### config.mk
export PLATFORM = ihp-sg13g2
export DESIGN_NAME = pc_sequencer
export DESIGN_NICKNAME = d
export VERILOG_FILES = /design/src/rtl/pc_pkg.sv /design/src/rtl/pc_ret_stack.sv /design/src/rtl/pc_sequencer.sv
export SDC_FILE = /design/constraint.sdc
export NUM_CORES = 1
export LEC_CHECK = 0
export ABC_AREA = 1
export BUFFER_PORTS_ARGS = -buffer_cell sg13g2_buf_1
export CAP_MARGIN = 40
export CORE_ASPECT_RATIO = 0.75
export CORE_UTILIZATION = 48
export CTS_BUF_LIST = sg13g2_buf_2 sg13g2_buf_4 sg13g2_buf_8
export DETAILED_ROUTE_END_ITERATION = 10
export PLACE_DENSITY = 0.88
export SLEW_MARGIN = 40
export SYNTH_ARGS = -nofsm -noshare
export SYNTH_HDL_FRONTEND = slang
export SYNTH_SLANG_ARGS = --single-unit
export TNS_END_PERCENT = 30
### constraint.sdc
create_clock -name Clk -period 2 [get_ports Clk]
set_clock_uncertainty 0.05 [all_clocks]
set_input_delay 0.3 -clock Clk [delete_from_list [all_inputs] [get_ports Clk]]
set_output_delay 0.3 -clock Clk [all_outputs]
set_load 0.02 [all_outputs]
### src/rtl/pc_pkg.sv
// Shared constants and types for the program-counter sequencer.
// Optional return stack is enabled by defining PC_RETURN_STACK_EN.
package pc_pkg;

  localparam int unsigned DEF_PC_WIDTH    = 16;
  localparam int unsigned DEF_STEP        = 1;
  localparam int unsigned DEF_RESET_VEC   = 0;
  localparam int unsigned DEF_STACK_DEPTH = 4;

  // Source selected for the next program counter value
  typedef enum logic [2:0] {
    HOLD   = 3'd0,
    INC    = 3'd1,
    LOAD   = 3'd2,
    BRANCH = 3'd3,
    CALL   = 3'd4,
    RET    = 3'd5
  } pc_src_e;

endpackage

### src/rtl/pc_ret_stack.sv
// LIFO return-address stack with registered occupancy flags.
// Entries are not reset; only the count is, which discards pending addresses.
module pc_ret_stack #(
  parameter int unsigned WIDTH = 16,
  parameter int unsigned DEPTH = 4
) (
  input  logic                         clk,
  input  logic                         reset,
  input  logic                         push,
  input  logic                         pop,
  input  logic [WIDTH-1:0]             push_data,
  output logic [WIDTH-1:0]             top,
  output logic [$clog2(DEPTH+1)-1:0]   count,
  output logic                         full,
  output logic                         empty
);

  localparam int unsigned CW = $clog2(DEPTH + 1);
  localparam int unsigned AW = $clog2(DEPTH);

  logic [WIDTH-1:0] mem [DEPTH];

  // Occupancy count and flags; overflowing push / underflowing pop are dropped
  always_ff @(posedge clk) begin
    if (reset) begin
      count <= '0;
      full  <= 1'b0;
      empty <= 1'b1;
    end else if (push && !full) begin
      count <= count + CW'(1);
      empty <= 1'b0;
      full  <= (count == CW'(DEPTH - 1));
    end else if (pop && !empty) begin
      count <= count - CW'(1);
      full  <= 1'b0;
      empty <= (count == CW'(1));
    end
  end

  // Entry storage, written at the current count
  always_ff @(posedge clk) begin
    if (!reset && push && !full) begin
      mem[count[AW-1:0]] <= push_data;
    end
  end

  assign top = mem[AW'(count - CW'(1))];

endmodule

### src/rtl/pc_sequencer.sv
// Program counter with increment, absolute load, relative branch and
// (when PC_RETURN_STACK_EN is defined) call/return via a return stack.
module pc_sequencer
  import pc_pkg::*;
#(
  parameter int unsigned          PC_WIDTH     = DEF_PC_WIDTH,
  parameter int unsigned          STEP         = DEF_STEP,
  parameter logic [PC_WIDTH-1:0]  RESET_VECTOR = PC_WIDTH'(DEF_RESET_VEC),
  parameter int unsigned          STACK_DEPTH  = DEF_STACK_DEPTH
) (
  input  logic                Clk,
  input  logic                Reset,
  input  logic                Stall,
  input  logic                PCWrite,
  input  logic                PCRead,
  input  logic                Branch,
  input  logic                Call,
  input  logic                Ret,
  input  logic [PC_WIDTH-1:0] D,
  input  logic [PC_WIDTH-1:0] Offset,
  output logic [PC_WIDTH-1:0] PCResult,
  output logic                StackEmpty,
  output logic                StackFull,
  output logic                StackErr
);

  pc_src_e             src;
  logic [PC_WIDTH-1:0] pc_inc;
  logic [PC_WIDTH-1:0] pc_next;

  assign pc_inc = PCResult + PC_WIDTH'(STEP);

`ifdef PC_RETURN_STACK_EN
  logic                               push;
  logic                               pop;
  logic                               err_set;
  logic [PC_WIDTH-1:0]                stk_top;
  logic [$clog2(STACK_DEPTH+1)-1:0]   stk_count;
  logic                               stk_full;
  logic                               stk_empty;
  logic                               unused_count;

  pc_ret_stack #(
    .WIDTH (PC_WIDTH),
    .DEPTH (STACK_DEPTH)
  ) u_stack (
    .clk       (Clk),
    .reset     (Reset),
    .push      (push),
    .pop       (pop),
    .push_data (pc_inc),
    .top       (stk_top),
    .count     (stk_count),
    .full      (stk_full),
    .empty     (stk_empty)
  );

  assign unused_count = ^stk_count;
  assign StackEmpty   = stk_empty;
  assign StackFull    = stk_full;

  // Priority decode: Stall > Ret > Call > PCRead > Branch > PCWrite
  always_comb begin
    src     = HOLD;
    push    = 1'b0;
    pop     = 1'b0;
    err_set = 1'b0;
    if (Stall) begin
      src = HOLD;
    end else if (Ret) begin
      if (stk_empty) begin
        err_set = 1'b1;
      end else begin
        src = RET;
        pop = 1'b1;
      end
    end else if (Call) begin
      src = CALL;
      if (stk_full) err_set = 1'b1;
      else          push    = 1'b1;
    end else if (PCRead) begin
      src = LOAD;
    end else if (Branch) begin
      src = BRANCH;
    end else if (PCWrite) begin
      src = INC;
    end
  end

  // Sticky overflow/underflow flag, cleared only by reset
  always_ff @(posedge Clk) begin
    if (Reset)        StackErr <= 1'b0;
    else if (err_set) StackErr <= 1'b1;
  end
`else
  logic unused_cfg;

  assign unused_cfg = ^{Ret, 32'(STACK_DEPTH)};
  assign StackEmpty = 1'b1;
  assign StackFull  = 1'b0;
  assign StackErr   = 1'b0;

  // Priority decode without a stack: Call acts as a plain load, Ret is ignored
  always_comb begin
    src = HOLD;
    if (Stall) begin
      src = HOLD;
    end else if (Call || PCRead) begin
      src = LOAD;
    end else if (Branch) begin
      src = BRANCH;
    end else if (PCWrite) begin
      src = INC;
    end
  end
`endif

  // Next-PC selection
  always_comb begin
    pc_next = PCResult;
    case (src)
      INC:     pc_next = pc_inc;
      LOAD:    pc_next = D;
      BRANCH:  pc_next = PCResult + Offset;
      CALL:    pc_next = D;
`ifdef PC_RETURN_STACK_EN
      RET:     pc_next = stk_top;
`endif
      default: pc_next = PCResult;
    endcase
  end

  // Program counter register; reset overrides stall
  always_ff @(posedge Clk) begin
    if (Reset) PCResult <= RESET_VECTOR;
    else       PCResult <= pc_next;
  end

endmodule

==> impl_metrics.yaml, run 1 <==
power:
  clkPwrFrac_pct: 18.7
  p_per_area_mw_per_mm2: 222
  seqPwrFrac_pct: 51.6
  power_switching_uw: 239
  p_int_uw: 671
  power_frac_comb_pct: 29.7
  p_sw_share_pct: 26.3
  vdd_drop_max_mv: 3.70
  p_leak_uw: 0.0958
routing:
  drt-vias-per-instance: 5.10
  drt-total-wl_um: 7790
  drt_iter0_drc: 121
  detail-route-antenna-nets: 0
  drcViolationCount: 0
  vias: 2105
  avgRoutedWirePerCell_um: 18.9
  drtPass1Iterations: 4
setup_path:
  critPathSlowestCell: "a21o_1"
  crit_buf_inv: 15
  crit_required_ps: 2010
  critPathCaptureType: "register"
  startpoint_type: "primary input"
  critPathArrivalTime_ps: 2330
  critPathKind: "primary input to register"
  cp_max_fo: 6
  critical_path.top_delay_family: "buffers and inverters"
  max_stage_delay_ps: 160
  crit_top_cell: "buf_1"
layout:
  insertedDiodeCount: 0
  reg_top3: "PCResult x16"
  top_register: "PCResult"
  seq_area_um2: 784
  final_cell_mix: "156 x buf_1, 35 x inv_1, 33 x nand2_1, 27 x a21oi_1, 23 x o21ai_1"
  syn_to_final_growth_pct: 49.9
  drive_gt1_share_pct: 8.47
  multi_input_area_mm2: 0.00168
  largest_register_ffs: 16
  final_cells: 413
  fillers: 256
  fin_nets: 455
  final_common_cell: "buf_1"
synth:
  avgSynthCellArea_um2: 11.4
  synthCells: 240
  yosys_warnings: 1
  ys_seq_area_share_pct: 28.6
  ys_types: 24
  synth_seq_cells: 16
  netlist_area_mm2: 0.00274
grt:
  grt_max_degree: 9
  antenna_found_initial: 0
  grt.overflow.total: 0
  grt_pass1_vias: 2066
  grt.total_usage_pct: 8.63
  grt_pass1_wl_um: 11900
clock_tree:
  cts_sinks: 16
  clock_latency_ps: 180
  htreeDepth: 2
  clk_pin_slew_ps: 40
  cts_tree: "done"
  clockBufferDepth: 2
  cts_root_buf: "buf_4"
  numCtsBuffers: 5
placed_design:
  globalplace.congestion: 0.548
  port_buffers: 54
  dp_cells: 358
  dpl.hpwl_um: 5480
floorplanning:
  dieArea_mm2: 0.0123
  dieWidth_um: 122
  core_mm2: 0.00525
  pin_count: 59
  fp-row-count: 16
  die_h_um: 100
  start_util_pct: 52.1
  num_tap_cells: 0
sta:
  setup_ws_ps: -323
  drv_slew: 0
  period_needed_ps: 2320
  relSlewSlack_pct: 79.9
  hold_viol: 0
  setup_viol: 8
  worst_pin_slew_ps: 503
  hold_ws_ps: 208
  tns_ps: -956
  rsz0062_at_grt: "yes"
  fin_crit_sh_pct: 116
  fanout_violations: 0
  fmax_ghz: 0.430
run:
  cap_violations: 0
outcome:
  status: "complete, but fails checks"
  failed_checks: "setup timing"
worst_hold_path:
  min_path_type: "primary input to register"
## worst reg2reg max path, delay by kind of cell (launching register included)
kind | cells | stage delay [ps]
buf+inv | 13 | 920
compound gates | 4 | 420
xor+xnor | 1 | 130
simple gates | 4 | 220
flops | 1 | 230
## kinds of logic after synthesis
| kind of cell | Yosys count | share of synthesized area (%) |
|---|---|---|
| xor+xnor | 12 | 6.36 |
| compound gates | 66 | 24.1 |
| other cells | 2 | 0.530 |
| flops | 16 | 28.6 |
| simple gates | 96 | 29.7 |
| buf+inv | 48 | 10.7 |
## per-stage QoR
stage	worst slack, ps	instance area, um2	total power, uW	util, %
2_1_floorplan	-66.3	2860	607	-
3_3_place_gp	-212	3600	680	68.4
3_5_place_dp	-277	3600	688	68.4
4_1_cts	-45.5	3920	883	74.5
5_1_grt	-441	4110	963	78.1
6_report	-323	4110	910	78.1
## synthesized netlist by cell type, drive strengths merged
master	instances	share of area, %
a21oi	28	9.5
nand2	51	15
a21o	14	6.5
nor2b	6	2.0
nand2b	5	1.7
dfrbpq	16	29
buf	13	3.8
tielo	1	0.26
xnor2	8	4.2
nor2	8	2.3
tiehi	1	0.26
nor3	7	2.3
inv	35	7.0
nand4	1	0.40
and3	1	0.46
o21ai	23	7.6
nand3	17	5.6
a221oi	1	0.53
xor2	4	2.1
## power groups by stage
stage	clock (uW)	sequential, uW	combinational, uW
finish	170	469	271
floorplan	0	482	125
CTS	174	469	240
detailed placement	0	474	214
global route	190	471	302
global placement	0	473	207
## per-layer routing
metal / GRT usage, % / vias to the layer above / wire length [um]
Metal5: 0 / - / 0
Metal4: 0.752 / 0 / 604
Metal3: 13.0 / 90 / 3220
Metal2: 21.9 / 901 / 3970
Metal1: - / 1114 / -
## layout make-up
type                    count  share of cell area, %
multi-input cells         174                   40.9
repair buffers            164                   30.2
flip-flops and latches     16                   19.1
inverters                  35                   4.64
tie cells                  19                   3.36
clock buffers               5                   1.77
## final timing paths
| check | start | endpoint | slack (ps) | cells after the start |
|---|---|---|---|---|
| max | Call | PCResult[4] | -320 | 27 |
| min | Reset | PCResult[13] | 210 | 2 |
| max reg2reg | PCResult[1] | PCResult[4] | -90 | 22 |
| min reg2reg | PCResult[13] | PCResult[13] | 260 | 2 |
## timing repair
item,in CTS,in global routing
gates cloned,0,0
setup buffers,32,18
resized for setup,4,10
pin swaps,4,8
hold buffers,0,0
setup endpoints to repair,3,9
No activity file was read; power rests on OpenSTA's default activity.
==> run 2: changes to the inputs <==
--- a/config.mk
+++ b/config.mk
@@ -9,12 +9,11 @@
 export BUFFER_PORTS_ARGS = -buffer_cell sg13g2_buf_1
 export CAP_MARGIN = 40
 export CORE_ASPECT_RATIO = 0.75
-export CORE_UTILIZATION = 48
+export CORE_UTILIZATION = 35
 export CTS_BUF_LIST = sg13g2_buf_2 sg13g2_buf_4 sg13g2_buf_8
 export DETAILED_ROUTE_END_ITERATION = 10
-export PLACE_DENSITY = 0.88
+export PLACE_DENSITY = 0.69
 export SLEW_MARGIN = 40
 export SYNTH_ARGS = -nofsm -noshare
 export SYNTH_HDL_FRONTEND = slang
 export SYNTH_SLANG_ARGS = --single-unit
-export TNS_END_PERCENT = 30
==> impl_metrics.yaml, run 2 (synthesis gave the netlist of run 1 again) <==
outcome:
  status: "complete, but fails checks"
  failed_checks: "setup timing"
setup_path:
  critical_path.top_delay_family: "buffers and inverters"
  critPathKind: "primary input to register"
  crit_buf_inv: 14
  max_stage_delay_ps: 130
  critPathArrivalTime_ps: 2230
  cp_max_fo: 3
  crit_required_ps: 2010
  crit_top_cell: "buf_1"
  critPathCaptureType: "register"
  startpoint_type: "primary input"
  critPathSlowestCell: "buf_2"
power:
  p_total_uw: 928
  vdd_drop_max_mv: 1.90
  p_per_area_mw_per_mm2: 211
  p_leak_uw: 0.202
placed_design:
  pre_cts_ws_ps: -313
  placed_cell_area_mm2: 0.00356
  port_buffers: 54
  dpl.hpwl_um: 5400
  globalplace.congestion: 0.542
layout:
  fillers: 428
  largest_register_ffs: 16
  drive_gt1_share_pct: 13.6
  insertedDiodeCount: 0
  final_common_cell: "buf_1"
  top_register: "PCResult"
  final_cell_mix: "166 x buf_1, 32 x inv_1, 32 x nand2_1, 23 x o21ai_1, 20 x a21oi_1"
  fin_nets: 476
  design_area_mm2: 0.00441
  syn_to_final_growth_pct: 60.9
  reg_top3: "PCResult x16"
routing:
  avgRoutedWirePerCell_um: 18.5
  drt-vias-per-instance: 4.88
  vias: 2119
  detail-route-antenna-nets: 0
  drcViolationCount: 0
  drt_iter0_drc: 107
  drtPass1Iterations: 4
  drt-total-wl_um: 8020
sta:
  rsz0062_at_grt: "yes"
  hold_viol: 0
  tns_ps: -883
  setup_viol: 8
  period_needed_ps: 2220
  worst_pin_slew_ps: 220
  fanout_violations: 0
  hold_ws_ps: 218
  fin_crit_sh_pct: 111
  fmax_ghz: 0.450
  setup_ws_ps: -222
  relSlewSlack_pct: 91.2
  drv_slew: 0
grt:
  grtUsagemetal2_pct: 18.7
  grt.overflow.total: 0
  grtUsagemetal4_pct: 0.624
  grt_max_degree: 9
  antenna_found_initial: 0
  grt_pass1_wl_um: 12500
  busiest_layer: "Metal2"
  grt.total_usage_pct: 7.08
  grt_pass1_vias: 2104
  grtUsagemetal3_pct: 10.3
clock_tree:
  cts_sinks: 16
  cts_hold_buffers: 0
  clock_latency_ps: 190
  cts_root_buf: "buf_4"
  cts_tree: "done"
  clk_pin_slew_ps: 40
  clockBufferDepth: 2
  htreeDepth: 2
  numCtsBuffers: 5
floorplanning:
  num_tap_cells: 0
  fp-row-count: 19
  dieWidth_um: 137
  core_mm2: 0.00731
  die_h_um: 112
  dieArea_mm2: 0.0153
  start_util_pct: 37.5
  pin_count: 59
worst_hold_path:
  min_path_type: "primary input to register"
run:
  cap_violations: 0
run 2: cell count changes in the layout (fill, tap and decap cells not counted), sizes merged:
cell / previous run / this run
buf: 169 / 190
run 2: metal layers:
layer,up-vias,routed length (um)
Metal1,1159,-
Metal2,899,4380
Metal3,61,3270
Metal4,0,370
Metal5,-,0
run 2: what timing repair did:
item,4_1_cts,5_1_grt
setup buffers,76,39
setup endpoints to repair,4,16
pin swaps,4,14
hold endpoints to repair,0,0
resized for setup,6,44
run 2: layout make-up:
| type | instances | area, um2 | area share, % |
|---|---|---|---|
| multi-input combinational | 174 | 1730 | 39.3 |
| sequential | 16 | 784 | 17.8 |
| inverter | 35 | 200 | 4.53 |
| clock buffer | 5 | 72.6 | 1.65 |
| timing repair buffer | 185 | 1480 | 33.6 |
| tie | 19 | 138 | 3.13 |
run 2: path summary, 6_finish.rpt:
kind         cells after the start    startpoint            to  slack, ps
max                             28        PCRead   PCResult[6]       -220
min                              2         Reset  PCResult[12]        220
min reg2reg                      2  PCResult[13]  PCResult[13]        270
max reg2reg                     23   PCResult[1]  PCResult[14]         90
run 2: stage by stage:
stage / std cells / utilization, %
global route: 434 / 60.3
floorplan: 257 / -
finish: 434 / 60.3
global placement: 354 / 48.7
CTS: 433 / 57.4
detailed placement: 354 / 48.7
run 2: power breakdown:
group | switching [uW] | internal (uW) | total (uW)
Clock | 80.9 | 91.7 | 173
Combinational | 151 | 136 | 287
Sequential | 11.7 | 457 | 469
Total | 243 | 685 | 928
==> run 3: changes to the inputs <==
--- a/config.mk
+++ b/config.mk
@@ -9,10 +9,10 @@
 export BUFFER_PORTS_ARGS = -buffer_cell sg13g2_buf_1
 export CAP_MARGIN = 40
 export CORE_ASPECT_RATIO = 0.75
-export CORE_UTILIZATION = 35
+export CORE_UTILIZATION = 39
 export CTS_BUF_LIST = sg13g2_buf_2 sg13g2_buf_4 sg13g2_buf_8
 export DETAILED_ROUTE_END_ITERATION = 10
-export PLACE_DENSITY = 0.69
+export PLACE_DENSITY = 0.75
 export SLEW_MARGIN = 40
 export SYNTH_ARGS = -nofsm -noshare
 export SYNTH_HDL_FRONTEND = slang
==> constraint.sdc (replaced) <==
create_clock -name Clk -period 2 [get_ports Clk]
set_clock_uncertainty 0.05 [all_clocks]
set_input_delay 0.4 -clock Clk [delete_from_list [all_inputs] [get_ports Clk]]
set_output_delay 0.4 -clock Clk [all_outputs]
set_load 0.02 [all_outputs]
==> impl_metrics.yaml, run 3 (synthesis gave the netlist of run 1 again) <==
outcome:
  status: "complete, but fails checks"
  failed_checks: "setup timing"
sta:
  fin_crit_sh_pct: 117
  rsz0062_at_grt: "yes"
  drv_slew: 0
  setup_ws_ps: -346
  hold_viol: 0
  period_needed_ps: 2350
  relSlewSlack_pct: 82.3
  fmax_ghz: 0.426
  setup_viol: 7
  hold_ws_ps: 273
  worst_pin_slew_ps: 445
  fanout_violations: 0
placed_design:
  port_buffers: 54
  globalplace.congestion: 0.530
  dp_cells: 359
  dpl.hpwl_um: 5470
routing:
  drt-total-wl_um: 7230
  detail-route-antenna-nets: 0
  drtPass1Iterations: 4
  drt_iter0_drc: 115
  drt-vias-per-instance: 4.99
  metal3_length_um: 3070
  vias: 1963
  wl_metal4_um: 303
  drcViolationCount: 0
  metal2Wirelength_um: 3830
  avgRoutedWirePerCell_um: 18.4
clock_tree:
  cts_tree: "done"
  clock_latency_ps: 180
  cts_sinks: 16
  cts_hold_buffers: 0
  numCtsBuffers: 5
  cts_root_buf: "buf_4"
  clk_pin_slew_ps: 40
  htreeDepth: 2
  clockBufferDepth: 2
layout:
  multi_input_area_mm2: 0.00168
  drive_gt1_share_pct: 8.14
  seq_area_um2: 784
  final_core_utilization_pct: 60.0
  fillers: 416
  insertedDiodeCount: 0
  final_cells: 393
  final_common_cell: "buf_1"
  fin_nets: 435
  reg_top3: "PCResult x16"
  syn_to_final_growth_pct: 43.8
  final_cell_mix: "138 x buf_1, 36 x nand2_1, 35 x inv_1, 24 x a21oi_1, 23 x o21ai_1"
  largest_register_ffs: 16
  top_register: "PCResult"
floorplanning:
  pin_count: 59
  fp-row-count: 18
  dieWidth_um: 132
  core_mm2: 0.00656
  die_h_um: 108
  start_util_pct: 41.7
  num_tap_cells: 0
  dieArea_mm2: 0.0142
setup_path:
  startpoint_type: "primary input"
  max_stage_delay_ps: 110
  crit_buf_inv: 16
  rr_startpoint: "PCResult[1]"
  cp_max_fo: 6
  crit_top_cell: "buf_1"
  critPathCaptureType: "register"
  crit_required_ps: 2010
  critPathKind: "primary input to register"
  critical_path.top_delay_family: "buffers and inverters"
  critPathLaunch: "Call"
  critPathSlowestCell: "nand4_1"
  critPathArrivalTime_ps: 2350
power:
  vdd_drop_max_mv: 2.23
  p_leak_uw: 0.174
  p_per_area_mw_per_mm2: 225
  p_total_uw: 886
worst_hold_path:
  min-delay-start: "PCResult[7]"
  min_path_type: "register to register"
grt:
  grt.total_usage_pct: 7.14
  grt_pass1_vias: 1944
  grt.overflow.total: 0
  antenna_found_initial: 0
  grt_pass1_wl_um: 11300
  grt_max_degree: 9
run:
  cap_violations: 0
==> run 3: layout make-up <==
class / count / share of cell area [%]
sequential: 16 / 19.9
tie: 19 / 3.50
inverter: 35 / 4.84
clock buffer: 5 / 1.84
multi-input combinational: 174 / 42.7
timing repair buffer: 144 / 27.2
==> run 3: final timing paths <==
| path | end | slack [ps] | depth (start not counted) |
|---|---|---|---|
| hold / removal | PCResult[7] | 270 | 2 |
| setup / recovery | PCResult[4] | -350 | 27 |
| hold reg to reg | PCResult[7] | 270 | 2 |
| setup reg to reg | PCResult[4] | 0 | 22 |
==> run 3: tightest hold or removal path, stage by stage, from the launching register on <==
cell and delay, ps:
dfrbpq_1 190, nand2_1 40, a21oi_1 50
==> run 3: power breakdown <==
| group | internal (uW) | switching (uW) | total, uW |
|---|---|---|---|
| Combinational | 109 | 138 | 247 |
| Sequential | 457 | 11.3 | 468 |
| Clock | 91.6 | 78.8 | 171 |
| Total | 658 | 228 | 886 |
==> run 3: layer usage <==
metal | global-route usage [%] | vias to the layer above | part of all wire [%]
Metal3 | 11.2 | 52 | 42
Metal2 | 18.4 | 833 | 53
Metal4 | 0 | 2 | 4.2
Metal5 | 0 | - | 0.35
Metal1 | - | 1076 | -
==> run 3: repair_timing <==
action / 4_1_cts / 5_1_grt
pin swaps: 4 / 7
resized for setup: 5 / 6
setup endpoints to repair: 5 / 9
setup buffers: 22 / 18
==> run 3: metrics by stage <==
step / setup WS [ps] / instance area (um2) / setup TNS [ps]
floorplan: -166 / 2860 / -469
global placement: -327 / 3610 / -1580
detailed placement: -389 / 3610 / -1980
CTS: -148 / 3860 / -808
global route: -487 / 3940 / -2480
finish: -346 / 3940 / -1090
